$ cat src/rtl/snn_axil_cfg_slave.sv
// AXI4-Lite configuration slave for the SNN core.
// Purpose: decodes CTRL (0x0000), SIM_TIME (0x0004), MEM_CFG (0x0008),
//   DEBUG (0x000C, RO) and a 256-word external-memory window at
//   EXT_MEM_OFFSET. The window drives a shared single-port memory bus.
// Ports:
//   S_AXI_ACLK / S_AXI_ARESETN : clock, async active-low reset
//   S_AXI_AW*, S_AXI_W*, S_AXI_B* : AXI4-Lite write channels
//   S_AXI_AR*, S_AXI_R*           : AXI4-Lite read channels
//   busy                          : core running (blocks MEM_CFG/window writes)
//   ctrl_reg, sim_time_reg, mem_cfg_reg : register contents
//   start                         : one-cycle pulse on CTRL write with bit0=1
//   mem_addr/mem_wdata/mem_we/mem_re/mem_rdata : memory window bus
// Build option: define SNN_CFG_WSTRB_EN to merge register writes per byte
//   using WSTRB and reject partial window writes.
module snn_axil_cfg_slave #(
    parameter int          C_S_AXI_DATA_WIDTH = 32,
    parameter int          C_S_AXI_ADDR_WIDTH = 16,
    parameter logic [15:0] EXT_MEM_OFFSET     = 16'h0100
) (
    input  logic                            S_AXI_ACLK,
    input  logic                            S_AXI_ARESETN,
    input  logic [C_S_AXI_ADDR_WIDTH-1:0]   S_AXI_AWADDR,
    input  logic                            S_AXI_AWVALID,
    output logic                            S_AXI_AWREADY,
    input  logic [C_S_AXI_DATA_WIDTH-1:0]   S_AXI_WDATA,
    input  logic [C_S_AXI_DATA_WIDTH/8-1:0] S_AXI_WSTRB,
    input  logic                            S_AXI_WVALID,
    output logic                            S_AXI_WREADY,
    output logic [1:0]                      S_AXI_BRESP,
    output logic                            S_AXI_BVALID,
    input  logic                            S_AXI_BREADY,
    input  logic [C_S_AXI_ADDR_WIDTH-1:0]   S_AXI_ARADDR,
    input  logic                            S_AXI_ARVALID,
    output logic                            S_AXI_ARREADY,
    output logic [C_S_AXI_DATA_WIDTH-1:0]   S_AXI_RDATA,
    output logic [1:0]                      S_AXI_RRESP,
    output logic                            S_AXI_RVALID,
    input  logic                            S_AXI_RREADY,
    input  logic                            busy,
    output logic [31:0]                     ctrl_reg,
    output logic [31:0]                     sim_time_reg,
    output logic [31:0]                     mem_cfg_reg,
    output logic                            start,
    output logic [7:0]                      mem_addr,
    output logic [31:0]                     mem_wdata,
    output logic                            mem_we,
    output logic                            mem_re,
    input  logic [31:0]                     mem_rdata
);

    localparam int AW = C_S_AXI_ADDR_WIDTH;
    localparam logic [AW-1:0] A_CTRL = AW'(16'h0000);
    localparam logic [AW-1:0] A_SIM  = AW'(16'h0004);
    localparam logic [AW-1:0] A_CFG  = AW'(16'h0008);
    localparam logic [AW-1:0] A_DBG  = AW'(16'h000C);
    localparam logic [AW-1:0] WIN_LO = AW'(EXT_MEM_OFFSET);
    localparam logic [AW-1:0] WIN_HI = AW'(EXT_MEM_OFFSET + 16'h00FF);
    localparam logic [1:0]    OKAY   = 2'b00;
    localparam logic [1:0]    SLVERR = 2'b10;

    typedef enum logic [1:0] {W_IDLE, W_ACK, W_RESP} w_state_t;
    typedef enum logic [1:0] {R_IDLE, R_ACK, R_WAIT, R_DATA} r_state_t;

    w_state_t w_state, w_next;
    r_state_t r_state, r_next;

    logic          wa_ctrl, wa_sim, wa_cfg, wa_win;
    logic          w_err, w_fire, w_apply;
    logic [31:0]   ctrl_nx, sim_nx, cfg_nx;
    logic          start_bit;
    logic [1:0]    bresp_q;

    logic [AW-1:0] araddr_q;
    logic          ra_ctrl, ra_sim, ra_cfg, ra_dbg, ra_win, ra_map;
    logic          r_stall;
    logic [31:0]   rd_val, rdata_q;
    logic [1:0]    rresp_q;

    logic [7:0]    err_cnt;
    logic [1:0]    err_inc;
    logic [8:0]    err_sum;

    // ---------------- write address decode ----------------
    // AW/W stay valid until the W_ACK handshake, so they are decoded live.
    assign wa_ctrl = (S_AXI_AWADDR == A_CTRL);
    assign wa_sim  = (S_AXI_AWADDR == A_SIM);
    assign wa_cfg  = (S_AXI_AWADDR == A_CFG);
    assign wa_win  = (S_AXI_AWADDR >= WIN_LO) && (S_AXI_AWADDR <= WIN_HI);

    // DEBUG is read-only, so it falls into the not-writable set.
    always_comb begin
        w_err = !(wa_ctrl | wa_sim | wa_cfg | wa_win)
              | (busy & (wa_win | wa_cfg));
`ifdef SNN_CFG_WSTRB_EN
        w_err = w_err | (wa_win & (S_AXI_WSTRB != '1));
`endif
    end

    assign w_fire  = (w_state == W_ACK);
    assign w_apply = w_fire & ~w_err;

    always_comb begin
        ctrl_nx   = S_AXI_WDATA;
        sim_nx    = S_AXI_WDATA;
        cfg_nx    = S_AXI_WDATA;
        start_bit = S_AXI_WDATA[0];
`ifdef SNN_CFG_WSTRB_EN
        for (int b = 0; b < 4; b++) begin
            if (!S_AXI_WSTRB[b]) begin
                ctrl_nx[8*b +: 8] = ctrl_reg[8*b +: 8];
                sim_nx[8*b +: 8]  = sim_time_reg[8*b +: 8];
                cfg_nx[8*b +: 8]  = mem_cfg_reg[8*b +: 8];
            end
        end
        start_bit = S_AXI_WDATA[0] & S_AXI_WSTRB[0];
`endif
    end

`ifndef SNN_CFG_WSTRB_EN
    logic unused_wstrb;
    assign unused_wstrb = ^S_AXI_WSTRB;
`endif

    // ---------------- write FSM ----------------
    always_ff @(posedge S_AXI_ACLK or negedge S_AXI_ARESETN) begin
        if (!S_AXI_ARESETN) w_state <= W_IDLE;
        else                w_state <= w_next;
    end

    always_comb begin
        w_next = w_state;
        unique case (w_state)
            W_IDLE:  if (S_AXI_AWVALID && S_AXI_WVALID) w_next = W_ACK;
            W_ACK:   w_next = W_RESP;
            W_RESP:  if (S_AXI_BREADY) w_next = W_IDLE;
            default: w_next = W_IDLE;
        endcase
    end

    always_comb begin
        S_AXI_AWREADY = (w_state == W_ACK);
        S_AXI_WREADY  = (w_state == W_ACK);
        S_AXI_BVALID  = (w_state == W_RESP);
    end

    // ---------------- shared memory port ----------------
    // A window write owns the port; a colliding window read waits in R_ACK.
    assign mem_we    = w_apply & wa_win;
    assign mem_wdata = S_AXI_WDATA;
    assign mem_addr  = mem_we ? S_AXI_AWADDR[7:0] : araddr_q[7:0];

    // ---------------- read address decode ----------------
    assign ra_ctrl = (araddr_q == A_CTRL);
    assign ra_sim  = (araddr_q == A_SIM);
    assign ra_cfg  = (araddr_q == A_CFG);
    assign ra_dbg  = (araddr_q == A_DBG);
    assign ra_win  = (araddr_q >= WIN_LO) && (araddr_q <= WIN_HI);
    assign ra_map  = ra_ctrl | ra_sim | ra_cfg | ra_dbg | ra_win;
    assign r_stall = ra_win & mem_we;

    // ---------------- read FSM ----------------
    always_ff @(posedge S_AXI_ACLK or negedge S_AXI_ARESETN) begin
        if (!S_AXI_ARESETN) r_state <= R_IDLE;
        else                r_state <= r_next;
    end

    always_comb begin
        r_next = r_state;
        unique case (r_state)
            R_IDLE:  if (S_AXI_ARVALID) r_next = R_ACK;
            R_ACK:   if (!r_stall) r_next = R_WAIT;
            R_WAIT:  r_next = R_DATA;
            R_DATA:  if (S_AXI_RREADY) r_next = R_IDLE;
            default: r_next = R_IDLE;
        endcase
    end

    always_comb begin
        S_AXI_ARREADY = (r_state == R_ACK) & ~r_stall;
        S_AXI_RVALID  = (r_state == R_DATA);
        mem_re        = (r_state == R_ACK) & ~r_stall & ra_win;
    end

    always_comb begin
        rd_val = '0;
        unique case (1'b1)
            ra_win:  rd_val = mem_rdata;
            ra_ctrl: rd_val = ctrl_reg;
            ra_sim:  rd_val = sim_time_reg;
            ra_cfg:  rd_val = mem_cfg_reg;
            ra_dbg:  rd_val = {16'h0, err_cnt, 7'h0, busy};
            default: rd_val = '0;
        endcase
    end

    // A write and a read can both fail in one cycle, so count up to 2.
    assign err_inc = {1'b0, w_fire & w_err}
                   + {1'b0, S_AXI_ARREADY & ~ra_map};
    assign err_sum = {1'b0, err_cnt} + {7'b0, err_inc};

    // ---------------- datapath registers ----------------
    always_ff @(posedge S_AXI_ACLK or negedge S_AXI_ARESETN) begin
        if (!S_AXI_ARESETN) begin
            ctrl_reg     <= '0;
            sim_time_reg <= '0;
            mem_cfg_reg  <= '0;
            start        <= 1'b0;
            bresp_q      <= OKAY;
            araddr_q     <= '0;
            rdata_q      <= '0;
            rresp_q      <= OKAY;
            err_cnt      <= '0;
        end else begin
            start <= w_apply & wa_ctrl & start_bit & ~busy;
            if (w_apply & wa_ctrl) ctrl_reg     <= ctrl_nx;
            if (w_apply & wa_sim)  sim_time_reg <= sim_nx;
            if (w_apply & wa_cfg)  mem_cfg_reg  <= cfg_nx;
            if (w_fire) bresp_q <= w_err ? SLVERR : OKAY;
            if (r_state == R_IDLE && S_AXI_ARVALID) araddr_q <= S_AXI_ARADDR;
            if (r_state == R_WAIT) begin
                rdata_q <= rd_val;
                rresp_q <= ra_map ? OKAY : SLVERR;
            end
            err_cnt <= err_sum[8] ? 8'hFF : err_sum[7:0];
        end
    end

    assign S_AXI_BRESP = bresp_q;
    assign S_AXI_RDATA = rdata_q;
    assign S_AXI_RRESP = rresp_q;

endmodule

$ cat config.mk
export PLATFORM = ihp-sg13g2
export DESIGN_NAME = snn_axil_cfg_slave
export DESIGN_NICKNAME = d
export VERILOG_FILES = /design/src/rtl/snn_axil_cfg_slave.sv
export SDC_FILE = /design/constraint.sdc
export NUM_CORES = 1
export LEC_CHECK = 0
export BUFFER_PORTS_ARGS = -buffer_cell sg13g2_buf_2
export CORE_AREA = 18 18 158 216
export CTS_CLUSTER_SIZE = 4
export DETAILED_ROUTE_END_ITERATION = 10
export DIE_AREA = 0 0 176 234
export GPL_TIMING_DRIVEN = 0
export PLACE_DENSITY_LB_ADDON = 0.25
export SYNTH_ARGS = -nofsm -noshare
export SYNTH_HDL_FRONTEND = slang
export SYNTH_SLANG_ARGS = --single-unit
$ cat constraint.sdc
create_clock -name S_AXI_ACLK -period 2 [get_ports S_AXI_ACLK]
set_clock_uncertainty 0.05 [all_clocks]
set_input_delay 0.2 -clock S_AXI_ACLK [delete_from_list [all_inputs] [get_ports S_AXI_ACLK]]
set_output_delay 0.2 -clock S_AXI_ACLK [all_outputs]
set_load 0.005 [all_outputs]
==> reports/results.ini, run 1 <==
[routing]
dr.pass1.iters = 4
routed_wl_mm = 37.4
route.detailed.drc = 0
ant_nets = 0
via_per_inst = 6.05
wl_per_cell_um = 35.1
via_count = 6445
drt_iter0_markers = 382

[die]
pin_count = 288
die_h_um = 234
die-area_mm2 = 0.0412
nWellTaps = 0
die_w_um = 176
coreArea_mm2 = 0.0275
rows = 52
start_util_pct = 49.6

[sta]
fmax_mhz = 535
tightest_slew_ns = 0.344
drv_fanout = 1
rsz0062_at_grt = no
finalCriticalPeriod_ns = 1.87
finalSetupViolCount = 0
slew_headroom_pct = 86.3
period_share_pct = 93.4
slew_violations = 0
hold_ws_ns = 0.0213
hold_viol = 0

[synth]
syn_area_per_cell_um2 = 21.9
synthCells = 623
syn_area_mm2 = 0.0136
synth-seq-cells = 159
synth_ff_type = dfrbpq_1
yosys_warnings = 1
synthDistinctLibCells = 36
ys_seq_area_share_pct = 57.2

[power]
pwr-share-clk_pct = 31.9
cellLeakagePower_nw = 695
power_switching_mw = 2.32
vdd_ir_drop_max_uv = 6050
power_density_mw_per_mm2 = 569
switching_share_pct = 21.4
seqPwrFrac_pct = 49.5
finalPower_mw = 10.8
p_int_mw = 8.49
combPwrFrac_pct = 18.5

[worst_setup_path]
rr_worst_depth = 11
required_ns = 2.18
arrival_ns = 2.05
crit_fanout = 8
worstSetupEndpointType = flip-flop
critPathKind = flip-flop to flip-flop
rr_startpoint = araddr_q[10]
start_kind = flip-flop
reg2reg_slack_ns = 0.13
r2r_end = S_AXI_RDATA[10]

[layout]
ff_latch_area_mm2 = 0.00779
final_cells = 1066
layout_common_cells = buf_2, dfrbpq_1, mux2_1
drive_gt1_share_pct = 34.4
post-route-util_pct = 69.2
n_antenna_cell = 0
syn_to_final_growth_pct = 39.6
final_common_cell = buf_2
multi_input_area_mm2 = 0.00513
nets = 1175
fill_cells = 1196

[grt]
grt_pass1_wl_mm = 53.8
antenna_found_initial = 0
grt.overflow.total = 0
grt_max_degree = 17
gr-usage-all-layers_pct = 11.9
grt_pass1_vias = 6648

[cts]
clock_latency_ns = 0.36
path_clk_slew_ns = 0.03
cts_buffers = 49
ctsHtreeMaxLevel = 5
cts_root_buffer = buf_8
clock_sinks = 159
cts_tree = built
cts_buffer_depth = 3

[outcome]
violations = max-fanout violations
outcome = complete, but fails checks

[placement]
place.gp.congestion = 0.618
dp_cells = 964
hpwl_mm = 29.2
portBuffers = 281

[worst_hold_path]
min_to = ctrl_reg[31]
hold_path_class = input port to flip-flop
worstHoldStart = S_AXI_WDATA[31]
worstHoldPathCells = 2

[job]
maxCapViolations = 0

## final cells by class
| cell class | instances | share of cell area [%] |
|---|---|---|
| multi-input combinational | 377 | 27.0 |
| clock buffer | 49 | 7.91 |
| buffer | 75 | 3.36 |
| timing repair buffer | 392 | 20.3 |
| inverter | 11 | 0.315 |
| tie | 2 | 0.0764 |
| sequential | 159 | 41.0 |
| clock inverter | 1 | 0.0286 |
## Yosys cell counts, drive strengths merged, types with 3 or more instances
cell	number	share of area, %
or2	3	0.20
nor2	47	2.5
nand2	15	0.80
buf	75	4.7
a22oi	10	0.80
nor3	9	0.71
and2	26	1.7
inv	11	0.44
mux4	3	0.84
dfrbpq	159	57
nand2b	6	0.44
a21o	5	0.47
a21oi	42	2.8
nor2b	3	0.23
a221oi	32	3.4
or4	5	0.56
o21ai	4	0.27
mux2	153	20
nor4	5	0.64
## worst max path at each step
stage / endpoint / slack [ns] / from / depth (start not counted)
finish: S_AXI_RDATA[10] / 0.13 / araddr_q[10] / 11
global route: mem_addr[3] / 0.005 / araddr_q[3] / 9
CTS: mem_cfg_reg[15] / 0.04 / w_state[1] / 7
detailed placement: S_AXI_RDATA[31] / -0.29 / araddr_q[3] / 9
global placement: mem_cfg_reg[25] / -0.43 / S_AXI_ARESETN / 1
floorplan: mem_cfg_reg[10] / 0.51 / S_AXI_AWADDR[7] / 6
## power by group through the flow
| stage | Combinational [mW] | Clock [mW] | Sequential, mW |
|---|---|---|---|
| 6_report | 2.00 | 3.45 | 5.36 |
| 5_1_grt | 2.19 | 3.60 | 5.39 |
| 4_1_cts | 2.00 | 3.46 | 5.35 |
| 3_5_place_dp | 1.91 | 0 | 5.38 |
| 3_3_place_gp | 1.78 | 0 | 5.38 |
| 2_1_floorplan | 0.993 | 0 | 5.33 |
## metrics by stage
step           instance area (um^2)  setup TNS, ns  setup WS (ns)
3_3_place_gp                  16200         -59.60         -0.429
4_1_cts                       19000              0         0.0362
3_5_place_dp                  16600          -7.16         -0.287
6_report                      19000              0          0.132
5_1_grt                       19000              0        0.00481
2_1_floorplan                 13600              0          0.511
## routing by layer
layer   routed length (um)  global-route usage [%]  vias to the layer above
Metal5                   0                       0                        -
Metal4                1320                   0.711                        0
Metal3               16200                    18.0                      165
Metal2               19800                    30.4                     3039
Metal1                   -                       -                     3241
## timing repair
item	in CTS	in global routing
gates resized for setup	9	3
setup buffers	0	2
pin swaps	0	1
hold endpoints to repair	102	0
setup endpoints to repair	21	30
hold buffers	50	0
## cells by family (layout without fill, tap and decap cells)
group                  Yosys count  count (layout)  share of synthesized area [%]
and+or+nand+nor                128             128                           8.61
other                            1               2                         0.0533
AOI/OAI and AO/OA               93              93                           7.74
buffers and inverters           86             528                           5.12
DFF                            159             159                           57.2
muxes                          156             156                           21.3
## worst max-delay path, stage by stage (launching register included)
cell,delay (ns)
dfrbpq_1,0.18
or4_1,0.23
or4_1,0.20
or2_1,0.12
buf_4,0.11
nor3_2,0.12
buf_2,0.13
buf_2,0.15
buf_8,0.11
buf_4,0.13
a221oi_1,0.08
a21oi_1,0.12
No activity file was read; power rests on OpenSTA's default activity.
==> inputs of run 2 (changes only) <==
clock period = 1.9 ns   (was 2 ns; I/O delays follow)
==> reports/results.ini, run 2 (synthesis results as in run 1) <==
[outcome]
outcome = complete, but fails checks
violations = max-fanout violations

[worst_setup_path]
r2r_end = S_AXI_RDATA[7]
slowest_delay_ns = 0.23  ; about the same
arrival_ns = 1.98  ; -0.07 ns
reg2reg_slack_ns = 0.11  ; -0.02 ns
required_ns = 2.09  ; -0.09 ns
crit_fanout = 8  ; unchanged
critPathKind = flip-flop to flip-flop
rr_startpoint = araddr_q[10]
worstSetupEndpointType = flip-flop
crit_slowest_cell = or4_1
start_kind = flip-flop
crit_top_cell = or4_1
rr_worst_depth = 9  ; -2
worstPathCellList = or4_1 > or4_1 > or2_1 > buf_4 > nor2_2 > buf_2 > buf_1 > a221oi_1 > a21oi_1

[die]
rows = 52  ; unchanged
die_w_um = 176  ; unchanged
coreArea_mm2 = 0.0275  ; unchanged
nWellTaps = 0  ; unchanged
start_util_pct = 49.6  ; unchanged
die-area_mm2 = 0.0412  ; unchanged
die_h_um = 234  ; unchanged
pin_count = 288  ; unchanged

[sta]
fmax_mhz = 559  ; +4.3%
slew_headroom_pct = 86.9  ; +0.63 points
slew_violations = 0  ; unchanged
tightest_slew_ns = 0.328  ; -0.0157 ns
fin_setup_tns_ns = 0  ; unchanged
hold_viol = 0  ; unchanged
finalSetupViolCount = 0  ; unchanged
drv_fanout = 1  ; unchanged
period_share_pct = 94.2  ; +0.84 points
finalCriticalPeriod_ns = 1.79  ; -0.0774 ns
rsz0062_at_grt = no

[cts]
cts_root_buffer = buf_8
clock_latency_ns = 0.36  ; about the same
clock_sinks = 159  ; unchanged
cts_buffer_depth = 3  ; unchanged
cts_buffers = 49  ; unchanged
ctsHtreeMaxLevel = 5  ; unchanged
path_clk_slew_ns = 0.03  ; about the same
cts_tree = built

[layout]
drive_gt1_share_pct = 34.6  ; +0.21 points
n_antenna_cell = 0  ; unchanged
nets = 1180  ; +0.43%
layout_common_cells = buf_2, dfrbpq_1, mux2_1
stdcell_area_mm2 = 0.0191  ; +0.57%
syn_to_final_growth_pct = 40.4
final_common_cell = buf_2

[power]
finalPower_mw = 11.4  ; +5.6%
cellLeakagePower_nw = 693  ; -0.34%
power_density_mw_per_mm2 = 597  ; +5.0%
vdd_ir_drop_max_uv = 6370  ; +5.3%

[routing]
top_layer = Metal4
ant_nets = 0  ; unchanged
route.detailed.drc = 0  ; unchanged
wl_metal3_mm = 16.2  ; +0.12%
dr.pass1.iters = 4  ; unchanged
routed_wl_mm = 37.5  ; +0.30%
wl_metal2_mm = 20.1  ; +1.4%
via_per_inst = 6.04  ; about the same
wl_metal4_mm = 1.13  ; -15%
drt_iter0_markers = 399  ; +4.5%
via_count = 6472  ; +0.42%
wl_per_cell_um = 35.0  ; -0.17%

[grt]
grt_max_degree = 17  ; unchanged
grt_pass1_wl_mm = 53.9  ; +0.25%
gr-usage-all-layers_pct = 11.9  ; +0.024 points
grt_pass1_vias = 6666  ; +0.27%
grt.overflow.total = 0  ; unchanged
antenna_found_initial = 0  ; unchanged

[placement]
portBuffers = 281  ; unchanged
place.gp.congestion = 0.618  ; unchanged
hpwl_mm = 29.2  ; unchanged
place_area_mm2 = 0.0166  ; unchanged

[worst_hold_path]
worstHoldStart = S_AXI_RREADY
min_to = r_state[1]
hold_path_class = input port to flip-flop
worstHoldPathCells = 3  ; +1

[job]
maxCapViolations = 0  ; unchanged

==> run 2: cell count changes in the layout (fill, tap and decap cells not counted), sizes merged <==
cell         change
dlygate4sd3      +4
buf              +1
==> run 2: power breakdown <==
group	internal, mW	switching [mW]
Clock	2.50	1.13
Combinational	1.09	1.06
Sequential	5.39	0.249
==> run 2: area by class of cell <==
type | count | area, um^2
fillers | 1184 | 8340
repair buffers | 397 | 3970
clock inverters | 1 | 5.44
inverters | 11 | 59.9
tie cells | 2 | 14.5
clock buffers | 49 | 1500
multi-input cells | 377 | 5130
flip-flops and latches | 159 | 7790
plain buffers | 75 | 640
==> run 2: worst max-delay path by stage <==
stage,from,slack [ns],endpoint,depth (start not counted)
6_report,araddr_q[10],0.11,S_AXI_RDATA[7],9
5_1_grt,araddr_q[10],0.003,S_AXI_RDATA[10],11
4_1_cts,araddr_q[3],0.02,mem_addr[3],9
3_5_place_dp,araddr_q[3],-0.39,S_AXI_RDATA[31],9
3_3_place_gp,S_AXI_ARESETN,-0.52,mem_cfg_reg[25],1
2_1_floorplan,S_AXI_AWADDR[7],0.42,mem_cfg_reg[10],6
==> run 2: timing repair <==
item,in CTS,in global routing
setup buffers,1,2
setup endpoints to repair,47,22
gates resized for setup,12,5
pin swaps,1,1
endpoints found under the hold margin,112,0
gates cloned,0,0
hold buffers,54,0
==> run 2: metrics by stage <==
stage	std cells	hold slack (ns)	utilization (%)	setup slack, ns
2_1_floorplan	624	0.190	-	0.421
3_3_place_gp	905	0.204	58.9	-0.519
3_5_place_dp	964	0.210	60.5	-0.387
4_1_cts	1069	0.000622	69.4	0.0221
5_1_grt	1071	0.00842	69.6	0.00317
6_report	1071	0.0187	69.6	0.110
==> run 2: metal layers <==
layer / vias to the layer above / track usage (%)
Metal1: 3245 / -
Metal2: 3078 / 30.5
Metal3: 149 / 18.0
Metal4: 0 / 0.711
Metal5: - / 0
==> run 2: critical path, delay by kind of cell (launching register included) <==
family          cells  cell delay (ns)
buf+inv             3             0.47
simple gates        4             0.71
compound gates      2             0.25
flops               1             0.18
